--- src/rtl/approx_mul8_seq_ctrl.sv ---
// Sequential 8x8 unsigned multiplier controller: one shared 4x4 sub-multiplier
// issues the LL, LH, HL and HH partials over four cycles and shift-accumulates them.
module approx_mul8_seq_ctrl #(
    parameter logic [3:0] DEFAULT_EXACT_MASK = 4'b1000
) (
    input  logic        clk,
    input  logic        rst,
    input  logic        cfg_we,
    input  logic [3:0]  cfg_exact,
    input  logic        in_valid,
    output logic        in_ready,
    input  logic [7:0]  a,
    input  logic [7:0]  b,
    output logic [3:0]  mul_a,
    output logic [3:0]  mul_b,
    output logic        mul_exact,
    input  logic [7:0]  mul_prod,
    output logic        out_valid,
    input  logic        out_ready,
    output logic [15:0] prod,
    output logic        busy
);

    typedef enum logic [1:0] {
        S_IDLE,
        S_MUL,
        S_DONE
    } state_t;

    state_t      state;
    state_t      state_next;
    logic [1:0]  k;
    logic [7:0]  a_q;
    logic [7:0]  b_q;
    logic [3:0]  snap;
    logic [3:0]  exact_mask;
    logic [15:0] acc;
    logic [3:0]  shift;
    logic [15:0] partial;
    logic        accept;

    assign in_ready  = (state == S_IDLE) && !rst;
    assign accept    = in_valid && in_ready;
    assign out_valid = (state == S_DONE);
    assign busy      = (state != S_IDLE);
    assign prod      = acc;
    assign partial   = {8'b0, mul_prod} << shift;

    // NOTE: every output of this block gets a default first, so no path leaves
    // a signal unassigned and no latch is inferred.
    always_comb begin
        state_next = state;
        mul_a      = 4'd0;
        mul_b      = 4'd0;
        mul_exact  = 1'b0;
        shift      = 4'd0;
        case (state)
            S_IDLE: begin
                if (accept) state_next = S_MUL;
            end
            S_MUL: begin
                mul_exact = snap[k];
                mul_a     = k[1] ? a_q[7:4] : a_q[3:0];
                mul_b     = k[0] ? b_q[7:4] : b_q[3:0];
                // Shift is 4 per high nibble involved: LL=0, LH/HL=4, HH=8.
                shift     = {1'b0, k[1] & k[0], k[1] ^ k[0], 1'b0} << 1;
                if (k == 2'd3) state_next = S_DONE;
            end
            S_DONE: begin
                if (out_ready) state_next = S_IDLE;
            end
            default: state_next = S_IDLE;
        endcase
    end

    // NOTE: sequential state uses non-blocking assignments, so the snapshot
    // below samples exact_mask before a same-cycle config write lands.
    always_ff @(posedge clk) begin
        if (rst) begin
            state      <= S_IDLE;
            k          <= 2'd0;
            acc        <= 16'd0;
            a_q        <= 8'd0;
            b_q        <= 8'd0;
            snap       <= 4'd0;
            exact_mask <= DEFAULT_EXACT_MASK;
        end else begin
            state <= state_next;
            if (cfg_we) exact_mask <= cfg_exact;
            if (accept) begin
                a_q  <= a;
                b_q  <= b;
                snap <= exact_mask;
                acc  <= 16'd0;
                k    <= 2'd0;
            end
            if (state == S_MUL) begin
                acc <= acc + partial;
                k   <= k + 2'd1;
            end
        end
    end

endmodule

--- config.mk ---
export PLATFORM = asap7
export DESIGN_NAME = approx_mul8_seq_ctrl
export DESIGN_NICKNAME = d
export VERILOG_FILES = /design/src/rtl/approx_mul8_seq_ctrl.sv
export SDC_FILE = /design/constraint.sdc
export NUM_CORES = 1
export LEC_CHECK = 0
export ABC_AREA = 0
export BUFFER_PORTS_ARGS = -buffer_cell BUFx2_ASAP7_75t_R
export CORE_ASPECT_RATIO = 1.75
export CORE_MARGIN = 2.5
export CORE_UTILIZATION = 30
export CORNER = TC
export CTS_CLUSTER_SIZE = 8
export DETAILED_ROUTE_END_ITERATION = 6
export GPL_TIMING_DRIVEN = 0
export PLACE_DENSITY_LB_ADDON = 0.15
export SYNTH_ARGS = -nofsm -noshare
export SYNTH_HDL_FRONTEND = slang
export SYNTH_SLANG_ARGS = --single-unit
export TNS_END_PERCENT = 50
--- constraint.sdc ---
# times in ps, capacitances in fF
create_clock -name clk -period 494 [get_ports clk]
set_input_delay 98.8 -clock clk [delete_from_list [all_inputs] [get_ports clk]]
set_output_delay 98.8 -clock clk [all_outputs]
set_load 3 [all_outputs]
# Word-level counts from Yosys, hierarchy flattened
# Cells that the tools add are included.
[totals]
ff_bits = 44
output_inout_bits = 28
[op_classes]
order_cmp = 1
addsub = 2
n_bitwise = 2
eq_ne = 6
mux = 16
n_reduce_logical = 7
n_shift = 1
[ops]
columns = ["operator", "n"]
rows = [
  ["$mux 16", 2],
  ["$mux 4", 5],
  ["$add 16x16->16", 1],
  ["$shl 8x4->16", 1],
  ["$mux 2", 5],
  ["$pmux 2 s3", 1],
  ["$eq 2x2->1 const B", 2],
  ["$ne 2x2->1 const B", 2],
  ["$reduce_bool 2->1", 2],
  ["$lt 2x3->1 const B", 1],
  ["$reduce_and 3->1", 1],
  ["$add 2x1->2 const B", 1],
  ["$bmux 1 s2", 1],
  ["$eq 2x1->1 const B", 1],
  ["$logic_and 1x1->1", 2],
  ["$logic_not 2->1", 1],
  ["$mux 1", 2],
  ["$ne 2x1->1 const B", 1],
  ["$and 1x1->1", 1],
  ["$logic_not 1->1", 1],
  ["$xor 1x1->1", 1],
]

# Longest topological paths before layout
# Gate-level depths: netlist of run 1.
[logic_depth]
word_depth = 5
ltp_mapped = 15
ltp_nobuf = 14

# Worst setup path after synthesis of run 1
# Ideal clock, no wire load.
[synth_path]
path_kind = "reg2reg"
start = "reg k[1]"
end = "reg acc[12] (netlist: prod[12])"
path_buffers = 1
slack_ps = -1.4
setup_time_ps = 21.5
stages_incl_launch_ff = 16
arrival_time_ps = 473.9
cell_sequence = "DFFHQNx1 > BUFx6f > AND2x4 > OR3x2 > AND2x2 > FAx1 > INVx1 > AO22x1 > OA211x2 > AOI211x1 > AO33x2 > OA31x2 > OA21x2 > OA21x2 > XNOR2x2 > OAI22x1"
[synth_between]
elab_chain_cells = 5
[synth_rtl]
columns = ["element", "line", "source"]
rows = [
  ["start: declaration", "32", "logic [1:0] k;"],
  ["start signal: assignment", "99", "k <= k + 2'd1;"],
  ["$xor 1x1->1 / $and 1x1->1 (equally long branches)", "66", "shift = {1'b0, k[1] & k[0], k[1] ^ k[0], 1'b0} << 1;"],
  ["$mux 4 *", "57", "case (state)"],
  ["$shl 8x4->16 *", "47", "assign partial = {8'b0, mul_prod} << shift;"],
  ["$add 16x16->16 *", "98", "acc <= acc + partial;"],
  ["$mux 16 *", "97", "if (state == S_MUL) begin"],
  ["end signal: assignment", "98", ""],
  ["end: declaration", "37", "logic [15:0] acc;"],
]
# Every way passes the cells marked *; elsewhere a longest branch is shown, timed or not.
# A chain may end at the register's enable or synchronous reset.

# Worst setup path after layout of run 1
[layout_path]
start = "reg k[0]"
end = "reg acc[12] (netlist: prod[12])"
# Same word-level chain as after synthesis.

==> impl_metrics.env, run 1 <==
export IMPL_worstPathArrival_ps=533
export IMPL_clkPwrFrac=0.255
export IMPL_routed_wirelength_um=1380
export IMPL_worst_pin_slew_ps=93.6
export IMPL_power_frac_comb=0.365
export IMPL_layout_area_overhead_vs_synth_pct=19.4
export IMPL_vias=4055
export IMPL_rsz0062_at_grt="yes"
export IMPL_worstPathRequired_ps=541
export IMPL_worstHoldStart="a[1]"
export IMPL_ys_flop_type="DFFHQNx1"
export IMPL_cpLargestDelayFamily="compound AO/OA/AOI/OAI gates"
export IMPL_cts_buffers=5
export IMPL_root_buffer="BUFx4"
export IMPL_num_io_pins=61
export IMPL_final_common_cell="BUFx2"
export IMPL_synth_cell_types=44
export IMPL_syn_inst=430
export IMPL_die_area_sq_um=330
export IMPL_finalCritPeriodShare=0.983
export IMPL_layout_cells_non_filler=631
export IMPL_holdPathStages=2
export IMPL_cts_tree="done"
export IMPL_ys_seq_area_frac=0.252
export IMPL_switching_share=0.334
export IMPL_finalHoldWorstSlack_ps=55.7
export IMPL_crit_slowest_cell="DFFHQNx1"
export IMPL_n_antenna_cell=0
export IMPL_gp_congestion=0.547
export IMPL_fillers=907
export IMPL_synth_seq_cells=44
export IMPL_p_per_area_nw_per_um2=5270
export IMPL_dp_cells=613
export IMPL_via_per_inst=6.43
export IMPL_ys_warn_count=1
export IMPL_p_seq_frac=0.380
export IMPL_clock_path_buffers=2
export IMPL_reg2reg_depth=15
export IMPL_ir_worst_vdd_v=0.00175
export IMPL_drv_cap=0
export IMPL_async_flop_share=0
export IMPL_fin_area_sq_um=60.8
export IMPL_fp_row_count=63
export IMPL_wl_m2_um=474
export IMPL_wl_m4_um=122
export IMPL_core_area_sq_um=166
export IMPL_report_final_hold_viol_count=0
export IMPL_p_leak_nw=55.7
export IMPL_endpoint_kind="flip-flop"
export IMPL_critPathLaunchType="flip-flop"
export IMPL_clock_latency_ps=60
export IMPL_final_setup_skew_ps=4.55
export IMPL_dr_wl_m3_um=741
export IMPL_htreeDepth=2
export IMPL_internal_power_w=0.000213
export IMPL_grt_pass1_vias=3846
export IMPL_dieWidth_um=14.8
export IMPL_antenna_left=0
export IMPL_path_cells="BUFx6f > AND2x4 > OR3x2 > AND2x4 > FAx1 > INVx1 > AO22x1 > OA211x2 > AOI211x1 > AO33x2 > OA31x2 > OA21x2 > OA21x2 > XNOR2x2 > OAI22x1"
export IMPL_cts_num_sinks=44
export IMPL_crit_buf_inv=2
export IMPL_wl_per_cell_um=2.19
export IMPL_setup_violations=0
export IMPL_r2r_start="k[0]"
export IMPL_status="finished, final reports clean"
export IMPL_overflow=0
export IMPL_first_pass_iters=2
export IMPL_path_class="reg -> reg"
export IMPL_syn_nets=464
export IMPL_layout_setup_ws_ps=8.15
export IMPL_worstHoldEndpoint="a_q[1]"
export IMPL_grt_use_total=0.0487
export IMPL_final_nets=538
export IMPL_grt_pass1_wl_um=2060
export IMPL_drt_initial_drc_count=100
export IMPL_synth_avg_cell_area_sq_um=0.118
export IMPL_dpl_worst_slack_ps=-38.3
export IMPL_synth_area_sq_um=50.9
export IMPL_cts_clk_slew_worst_paths_ps=30
export IMPL_rrSetupSlack_ps=8
export IMPL_layout_min_cycle_time_ps=486
export IMPL_dp_hpwl_um=1090
export IMPL_place_area_sq_um=58.7
export IMPL_fmax_mhz=2060
export IMPL_drv_slew=0
export IMPL_r2r_end="prod[12]"
export IMPL_drcViolationCount=0
export IMPL_path_depth=15
export IMPL_grt_max_degree=15
export IMPL_ctsHoldBuffers=0
export IMPL_min_path_type="in -> reg"
export IMPL_relSlewSlack=0.707
export IMPL_p_sw_w=0.000107
export IMPL_mostFrequentLayoutCells="BUFx2 (76), INVx1 (57), NAND2x1 (44), DFFHQNx1 (44), OR3x1 (32)"
export IMPL_drive_above_1_share=0.420
export IMPL_start_util=0.306
export IMPL_io_buffers=57
export IMPL_cp_slowest_stage_delay_ps=57
export IMPL_worst_path_max_fanout=4
export IMPL_die_y_um=22.2
[cell families (layout without fill, tap and decap cells)]
| kind of cell | after synthesis | in the layout | synth area share |
|---|---|---|---|
| AOI/OAI and AO/OA | 128 | 128 | 0.302 |
| xor gates and xnor gates | 22 | 22 | 0.0699 |
| adders and majority gates | 6 | 6 | 0.0169 |
| buffers and inverters | 86 | 161 | 0.0985 |
| and+or+nand+nor | 144 | 144 | 0.261 |
| DFF | 44 | 44 | 0.252 |
[final cells by class]
cell class                 instances  area, sq um  area share
multi-input combinational        300         33.1       0.545
sequential                        44         12.8       0.211
timing repair buffer              67         5.03      0.0827
tap                              126         3.67      0.0604
inverter                          61         2.76      0.0453
buffer                            25         2.27      0.0374
clock buffer                       7         1.02      0.0168
clock inverter                     1        0.102     0.00168
[power by group through the flow]
stage / logic (W) / registers (W) / clock network (W)
after floorplan: 0.0000916 / 0.000126 / 0
after global placement: 0.000113 / 0.000126 / 0
after detailed placement: 0.000113 / 0.000126 / 0
after CTS: 0.000116 / 0.000122 / 0.0000834
after global routing: 0.000123 / 0.000122 / 0.0000866
final: 0.000117 / 0.000122 / 0.0000815
[Yosys cell counts, drive strengths merged, types with 2 or more instances]
cell | n | area (sq um)
NAND3 | 4 | 0.642
AOI21 | 8 | 0.933
AO221 | 2 | 0.306
AND2 | 16 | 1.46
OA31 | 3 | 0.656
NAND2 | 44 | 3.85
OA211 | 28 | 3.27
OR2 | 8 | 0.700
XOR2 | 2 | 0.321
OAI22 | 3 | 0.437
AO211 | 2 | 0.467
OR3 | 33 | 2.90
AO32 | 4 | 0.467
BUF | 25 | 2.27
XNOR2 | 20 | 3.24
AOI211 | 7 | 1.22
OA21 | 20 | 2.04
OR4 | 2 | 0.204
AOI221 | 2 | 0.408
AO21 | 31 | 2.71
AND4 | 12 | 1.22
INV | 61 | 2.74
AO22 | 4 | 0.525
MAJ | 5 | 0.656
OAI21 | 7 | 0.816
AND3 | 8 | 0.700
DFFHQN | 44 | 12.8
AOI22 | 3 | 0.437
NOR2 | 15 | 1.31
[through the flow]
step                utilization  TNS (ps)  total power [W]
global route              0.366     -17.3         0.000332
finish                    0.366         0         0.000320
detailed placement        0.353      -112         0.000240
CTS                       0.364         0         0.000322
floorplan                     -     -1.38         0.000217
global placement          0.353     -99.2         0.000239
[how the worst max path moves through the flow]
stage | startpoint | end | slack, ps
floorplan | k[1] | prod[12] | -1
global placement | state[1] | prod[12] | -36
detailed placement | state[1] | prod[12] | -38
CTS | k[0] | prod[12] | 0.4
global route | k[0] | prod[12] | -10
finish | k[0] | prod[12] | 8
[what timing repair did]
| item | in CTS | in global routing |
|---|---|---|
| setup endpoints to repair | 4 | 3 |
| gates resized for setup | 2 | 0 |
| setup buffers | 7 | 3 |
| pin swaps | 13 | 3 |
[metal layers]
metal,GRT usage,up-vias,share of wire
M5,0.0136,0,0.032
M4,0.0227,32,0.088
M1,-,1630,-
M2,0.0871,2221,0.34
M7,0,-,0
M6,0,0,0
M3,0.111,172,0.54
[sequential cells by signal, indices dropped and copies added (netlist names)]
signal and flops:
prod 16, k 2, state 2, exact_mask 4, snap 4, a_q 8, b_q 8
No activity file was read; power rests on OpenSTA's default activity.
==> run 2: changes to the inputs <==
--- a/config.mk
+++ b/config.mk
@@ -6,15 +6,16 @@
 export NUM_CORES = 1
 export LEC_CHECK = 0
 export ABC_AREA = 0
-export BUFFER_PORTS_ARGS = -buffer_cell BUFx2_ASAP7_75t_R
 export CORE_ASPECT_RATIO = 1.75
 export CORE_MARGIN = 2.5
 export CORE_UTILIZATION = 30
 export CORNER = TC
 export CTS_CLUSTER_SIZE = 8
 export DETAILED_ROUTE_END_ITERATION = 6
+export DONT_BUFFER_PORTS = 1
 export GPL_TIMING_DRIVEN = 0
 export PLACE_DENSITY_LB_ADDON = 0.15
+export REMOVE_ABC_BUFFERS = 1
 export SYNTH_ARGS = -nofsm -noshare
 export SYNTH_HDL_FRONTEND = slang
 export SYNTH_SLANG_ARGS = --single-unit
==> impl_metrics.env, run 2 (synthesis gave the netlist of run 1 again) <==
export IMPL_status="finished, final reports clean"
export IMPL_grt_pass1_vias=3501
export IMPL_antenna_left=0
export IMPL_cpLargestDelayFamily="compound AO/OA/AOI/OAI gates"
export IMPL_cts_buffers=5
export IMPL_core_area_sq_um=166
export IMPL_n_antenna_cell=0
export IMPL_p_per_area_nw_per_um2=5250
export IMPL_htreeDepth=2
export IMPL_critPathLaunchType="flip-flop"
export IMPL_fmax_mhz=2020
export IMPL_grt_pass1_wl_um=1970
export IMPL_gp_congestion=0.545
export IMPL_rsz0062_at_grt="yes"
export IMPL_worstPathRequired_ps=541
export IMPL_wl_per_cell_um=2.39
export IMPL_setup_violations=0
export IMPL_dp_hpwl_um=975
export IMPL_drive_above_1_share=0.329
export IMPL_cp_common_cell="OA21x2"
export IMPL_cts_num_sinks=44
export IMPL_power_w=0.000289
export IMPL_endpoint_kind="flip-flop"
export IMPL_worst_path_max_fanout=4
export IMPL_mostFrequentLayoutCells="INVx1 (57), NAND2x1 (43), DFFHQNx1 (40)"
export IMPL_fillers=806
export IMPL_clock_path_buffers=2
export IMPL_io_buffers=0
export IMPL_holdPathStages=1
export IMPL_drt_initial_drc_count=106
export IMPL_vias=3746
export IMPL_cts_clk_slew_worst_paths_ps=31
export IMPL_fp_row_count=63
export IMPL_relSlewSlack=0.467
export IMPL_drv_slew=0
export IMPL_worstPathArrival_ps=541
export IMPL_routed_wirelength_um=1320
export IMPL_path_depth=14
export IMPL_worst_pin_slew_ps=171
export IMPL_min_path_type="in -> reg"
export IMPL_reg2reg_depth=14
export IMPL_first_pass_iters=4
export IMPL_die_area_sq_um=330
export IMPL_final_nets=461
export IMPL_dpl_worst_slack_ps=-127
export IMPL_seq_area_sq_um=12.9
export IMPL_final_common_cell="INVx1"
export IMPL_ir_worst_vdd_v=0.00152
export IMPL_crit_slowest_cell="DFFHQNx3"
export IMPL_fin_setup_tns_ps=0
export IMPL_layout_setup_ws_ps=0.117
export IMPL_cp_slowest_stage_delay_ps=75
export IMPL_report_final_hold_viol_count=0
export IMPL_clock_latency_ps=61
export IMPL_p_leak_nw=47.9
export IMPL_largest_reg_flops=16
export IMPL_path_cells="AND2x4 > OR3x2 > AND3x4 > FAx1 > INVx1 > AO22x1 > OA211x2 > AOI211x1 > AO33x2 > OA31x2 > OA21x2 > OA21x2 > XNOR2x2 > OAI22x1"
export IMPL_drv_cap=0
export IMPL_start_util=0.306
export IMPL_drcViolationCount=0
export IMPL_finalCritPeriodShare=1.00
export IMPL_root_buffer="BUFx4"
export IMPL_die_y_um=22.2
export IMPL_path_class="reg -> reg"
export IMPL_grt_max_degree=47
export IMPL_num_io_pins=61
export IMPL_multi_input_area_sq_um=33.3
export IMPL_via_per_inst=6.76
export IMPL_grt_use_total=0.0470
export IMPL_dieWidth_um=14.8
export IMPL_final_setup_skew_ps=5.31
export IMPL_layout_area_overhead_vs_synth_pct=8.16
export IMPL_cts_tree="done"
export IMPL_crit_buf_inv=1
export IMPL_layout_min_cycle_time_ps=494
export IMPL_overflow=0
[run 2: cell types whose count changed in the layout (fill, tap and decap cells not counted), moves of 2 or more]
cell and delta:
INVx3 +2, DFFHQNx1 -4, BUFx3 +3, BUFx6f -5, DFFHQNx2 +3, BUFx2 -76
[run 2: where the power goes]
part / total [W] / internal (W) / switching [W]
Clock: 0.0000666 / 0.0000228 / 0.0000439
Combinational: 0.0000997 / 0.0000461 / 0.0000535
Sequential: 0.000123 / 0.000116 / 0.00000647
Total: 0.000289 / 0.000185 / 0.000104
[run 2: per-layer routing]
layer / GRT usage / wire length (um)
M7: 0 / 0
M4: 0.0239 / 124
M6: 0 / 0
M3: 0.105 / 702
M5: 0.0182 / 69
M2: 0.0793 / 424
[run 2: final timing paths]
path,from,end,slack [ps]
worst max-delay path,k[0],prod[12],0.1
worst min register to register,prod[14],prod[14],57
worst max register to register,k[0],prod[12],0.1
worst min-delay path,rst,prod[4],35
[run 2: area by class of cell]
type,count,area share
Multi-Input combinational cell,300,0.605
Sequential cell,44,0.234
Tap cell,126,0.0667
Inverter,61,0.0503
Timing Repair Buffer,15,0.0249
Clock inverter,3,0.00980
Clock buffer,5,0.00927
[run 2: worst register-to-register path, stage delays in order (launching register included)]
cell and delay [ps]:
DFFHQNx3 75, AND2x4 26, OR3x2 41, AND3x4 31, FAx1 26, INVx1 18, AO22x1 28, OA211x2 36
AOI211x1 22, AO33x2 40, OA31x2 31, OA21x2 31, OA21x2 28, XNOR2x2 35, OAI22x1 14
[run 2: metrics by stage]
stage	instance area, sq um	hold WS, ps	utilization	instances
after floorplan	48.6	53.4	-	405
after global placement	52.3	56.9	0.315	531
after detailed placement	52.3	56.8	0.315	531
after CTS	54.5	31.9	0.328	549
after global routing	55.1	31.5	0.331	554
final	55.1	34.6	0.331	554
[run 2: what timing repair did]
item / in CTS / in global routing
setup endpoints to repair: 10 / 7
setup buffers: 10 / 5
hold buffers: 0 / 0
pin swaps: 13 / 7
gates resized for setup: 7 / 3
cloned: 0 / 0
==> run 3: changes to the inputs <==
--- a/config.mk
+++ b/config.mk
@@ -6,7 +6,7 @@
 export NUM_CORES = 1
 export LEC_CHECK = 0
 export ABC_AREA = 0
-export CORE_ASPECT_RATIO = 1.75
+export CORE_ASPECT_RATIO = 2
 export CORE_MARGIN = 2.5
 export CORE_UTILIZATION = 30
 export CORNER = TC
==> impl_metrics.env, run 3 (synthesis gave the netlist of run 1 again) <==
export IMPL_status="finished, final reports clean"
export IMPL_fp_row_count=67
export IMPL_cts_buffers=5
export IMPL_layout_area_overhead_vs_synth_pct=7.85
export IMPL_path_class="reg -> reg"
export IMPL_final_common_cell="INVx1"
export IMPL_wl_per_cell_um=2.36
export IMPL_p_per_area_nw_per_um2=5100
export IMPL_drv_slew=0
export IMPL_crit_slowest_cell="DFFHQNx3"
export IMPL_fillers=807
export IMPL_root_buffer="BUFx4"
export IMPL_ir_worst_vdd_v=0.00129
export IMPL_rrSetupSlack_ps=2
export IMPL_dr_wl_m3_um=717
export IMPL_worst_path_max_fanout=4
export IMPL_largest_reg_flops=16
export IMPL_endpoint_kind="flip-flop"
export IMPL_r2r_start="k[0]"
export IMPL_grt_use_total=0.0477
export IMPL_path_cells="AND2x4 > OR3x2 > AND3x4 > FAx1 > INVx1 > AO22x1 > OA211x2 > AOI211x1 > AO33x2 > OA31x2 > OA21x2 > OA21x2 > XNOR2x2 > OAI22x1"
export IMPL_n_antenna_cell=0
export IMPL_relSlewSlack=0.446
export IMPL_io_buffers=0
export IMPL_routed_wirelength_um=1330
export IMPL_rsz0062_at_grt="yes"
export IMPL_ctsHoldBuffers=0
export IMPL_p_leak_nw=47.7
export IMPL_vias=3675
export IMPL_antenna_left=0
export IMPL_cts_clk_slew_worst_paths_ps=26
export IMPL_mostFrequentLayoutCells="INVx1 (57), NAND2x1 (43), DFFHQNx1 (40)"
export IMPL_reg2reg_depth=14
export IMPL_r2r_end="prod[12]"
export IMPL_place_area_sq_um=52.5
export IMPL_min_path_type="in -> reg"
export IMPL_clock_path_buffers=2
export IMPL_grt_max_degree=47
export IMPL_final_setup_skew_ps=3.46
export IMPL_utilization=0.333
export IMPL_final_nets=461
export IMPL_setup_violations=0
export IMPL_worst_pin_slew_ps=177
export IMPL_num_io_pins=61
export IMPL_via_per_inst=6.55
export IMPL_fin_area_sq_um=54.9
export IMPL_die_y_um=23.4
export IMPL_overflow=0
export IMPL_worstPathArrival_ps=538
export IMPL_layout_min_cycle_time_ps=492
export IMPL_worstPathRequired_ps=540
export IMPL_start_util=0.308
export IMPL_cts_tree="done"
export IMPL_drive_above_1_share=0.328
export IMPL_grt_pass1_wl_um=1950
export IMPL_critPathLaunchType="flip-flop"
export IMPL_dieWidth_um=14.2
export IMPL_cp_common_cell="OA21x2"
export IMPL_worstSetupStartpoint="k[0]"
export IMPL_dp_hpwl_um=991
export IMPL_drv_cap=0
export IMPL_gp_congestion=0.550
export IMPL_wl_m4_um=135
export IMPL_report_final_hold_viol_count=0
export IMPL_drt_initial_drc_count=138
export IMPL_dp_cells=539
export IMPL_multi_input_area_sq_um=33.3
export IMPL_die_area_sq_um=333
export IMPL_drcViolationCount=0
export IMPL_seq_area_sq_um=12.9
export IMPL_core_area_sq_um=165
export IMPL_grt_pass1_vias=3504
export IMPL_fmax_mhz=2030
export IMPL_cp_slowest_stage_delay_ps=75
export IMPL_fin_setup_tns_ps=0
export IMPL_htreeDepth=2
export IMPL_cts_num_sinks=44
export IMPL_critPathCapture="prod[12]"
export IMPL_clock_latency_ps=59
export IMPL_wl_m2_um=405
export IMPL_layout_cells_non_filler=561
export IMPL_first_pass_iters=4
export IMPL_finalCritPeriodShare=0.996
==> run 3: cell count changes in the layout (fill, tap and decap cells not counted) <==
cell          previous run  this run
INVx3                    2         3
CKINVDCx6p67             1         0
INVx6                    1         0
==> run 3: per-layer routing <==
metal / vias up / GRT usage / part of all wire
M6: 0 / 0 / 0
M1: 1474 / - / -
M7: - / 0 / 0
M4: 41 / 0.0266 / 0.10
M5: 2 / 0.0187 / 0.051
M3: 165 / 0.108 / 0.54
M2: 1993 / 0.0759 / 0.31
==> run 3: critical path, delay by kind of cell (launching register included) <==
family,cells,cell delay (ps)
AND/OR/NAND/NOR,3,96
buffers and inverters,1,20
AO/OA/AOI/OAI,8,225
XOR/XNOR,1,35
adder cells (fa/ha/maj),1,25
flip-flops,1,75
==> run 3: final cells by class <==
type,instances,share of cell area
Sequential cell,44,0.235
Clock inverter,2,0.00266
Clock buffer,5,0.00930
Timing Repair Buffer,15,0.0250
Tap cell,134,0.0712
Multi-Input combinational cell,300,0.606
Inverter,61,0.0505
==> run 3: worst min-delay path by stage <==
| stage | start | endpoint | slack [ps] | depth (start not counted) |
|---|---|---|---|---|
| after global routing | rst | prod[4] | 31 | 1 |
| after global placement | prod[14] | prod[14] | 56 | 1 |
| final | rst | prod[4] | 34 | 1 |
| after floorplan | prod[14] | prod[14] | 53 | 1 |
| after detailed placement | prod[14] | prod[14] | 57 | 1 |
| after CTS | rst | prod[4] | 30 | 1 |
==> run 3: what timing repair did <==
action,CTS,global route
gates resized for setup,7,3
endpoints found under the setup margin,11,6
pin swaps,14,10
setup buffers,12,3
==> run 3: per-stage QoR <==
| step | hold WS (ps) | power [W] | setup slack (ps) |
|---|---|---|---|
| 5_1_grt | 31.1 | 0.000292 | -15.8 |
| 4_1_cts | 29.9 | 0.000283 | -7.06 |
| 2_1_floorplan | 53.4 | 0.000210 | -77.1 |
| 3_3_place_gp | 55.8 | 0.000221 | -125 |
| 6_report | 33.9 | 0.000280 | 2.01 |
| 3_5_place_dp | 57.1 | 0.000222 | -125 |
==> run 3: report_power, final <==
part           internal (W)  leakage [nW]  switching [W]
Sequential         0.000116          10.1     0.00000647
Clock             0.0000202         0.750      0.0000370
Combinational     0.0000461          36.8      0.0000538
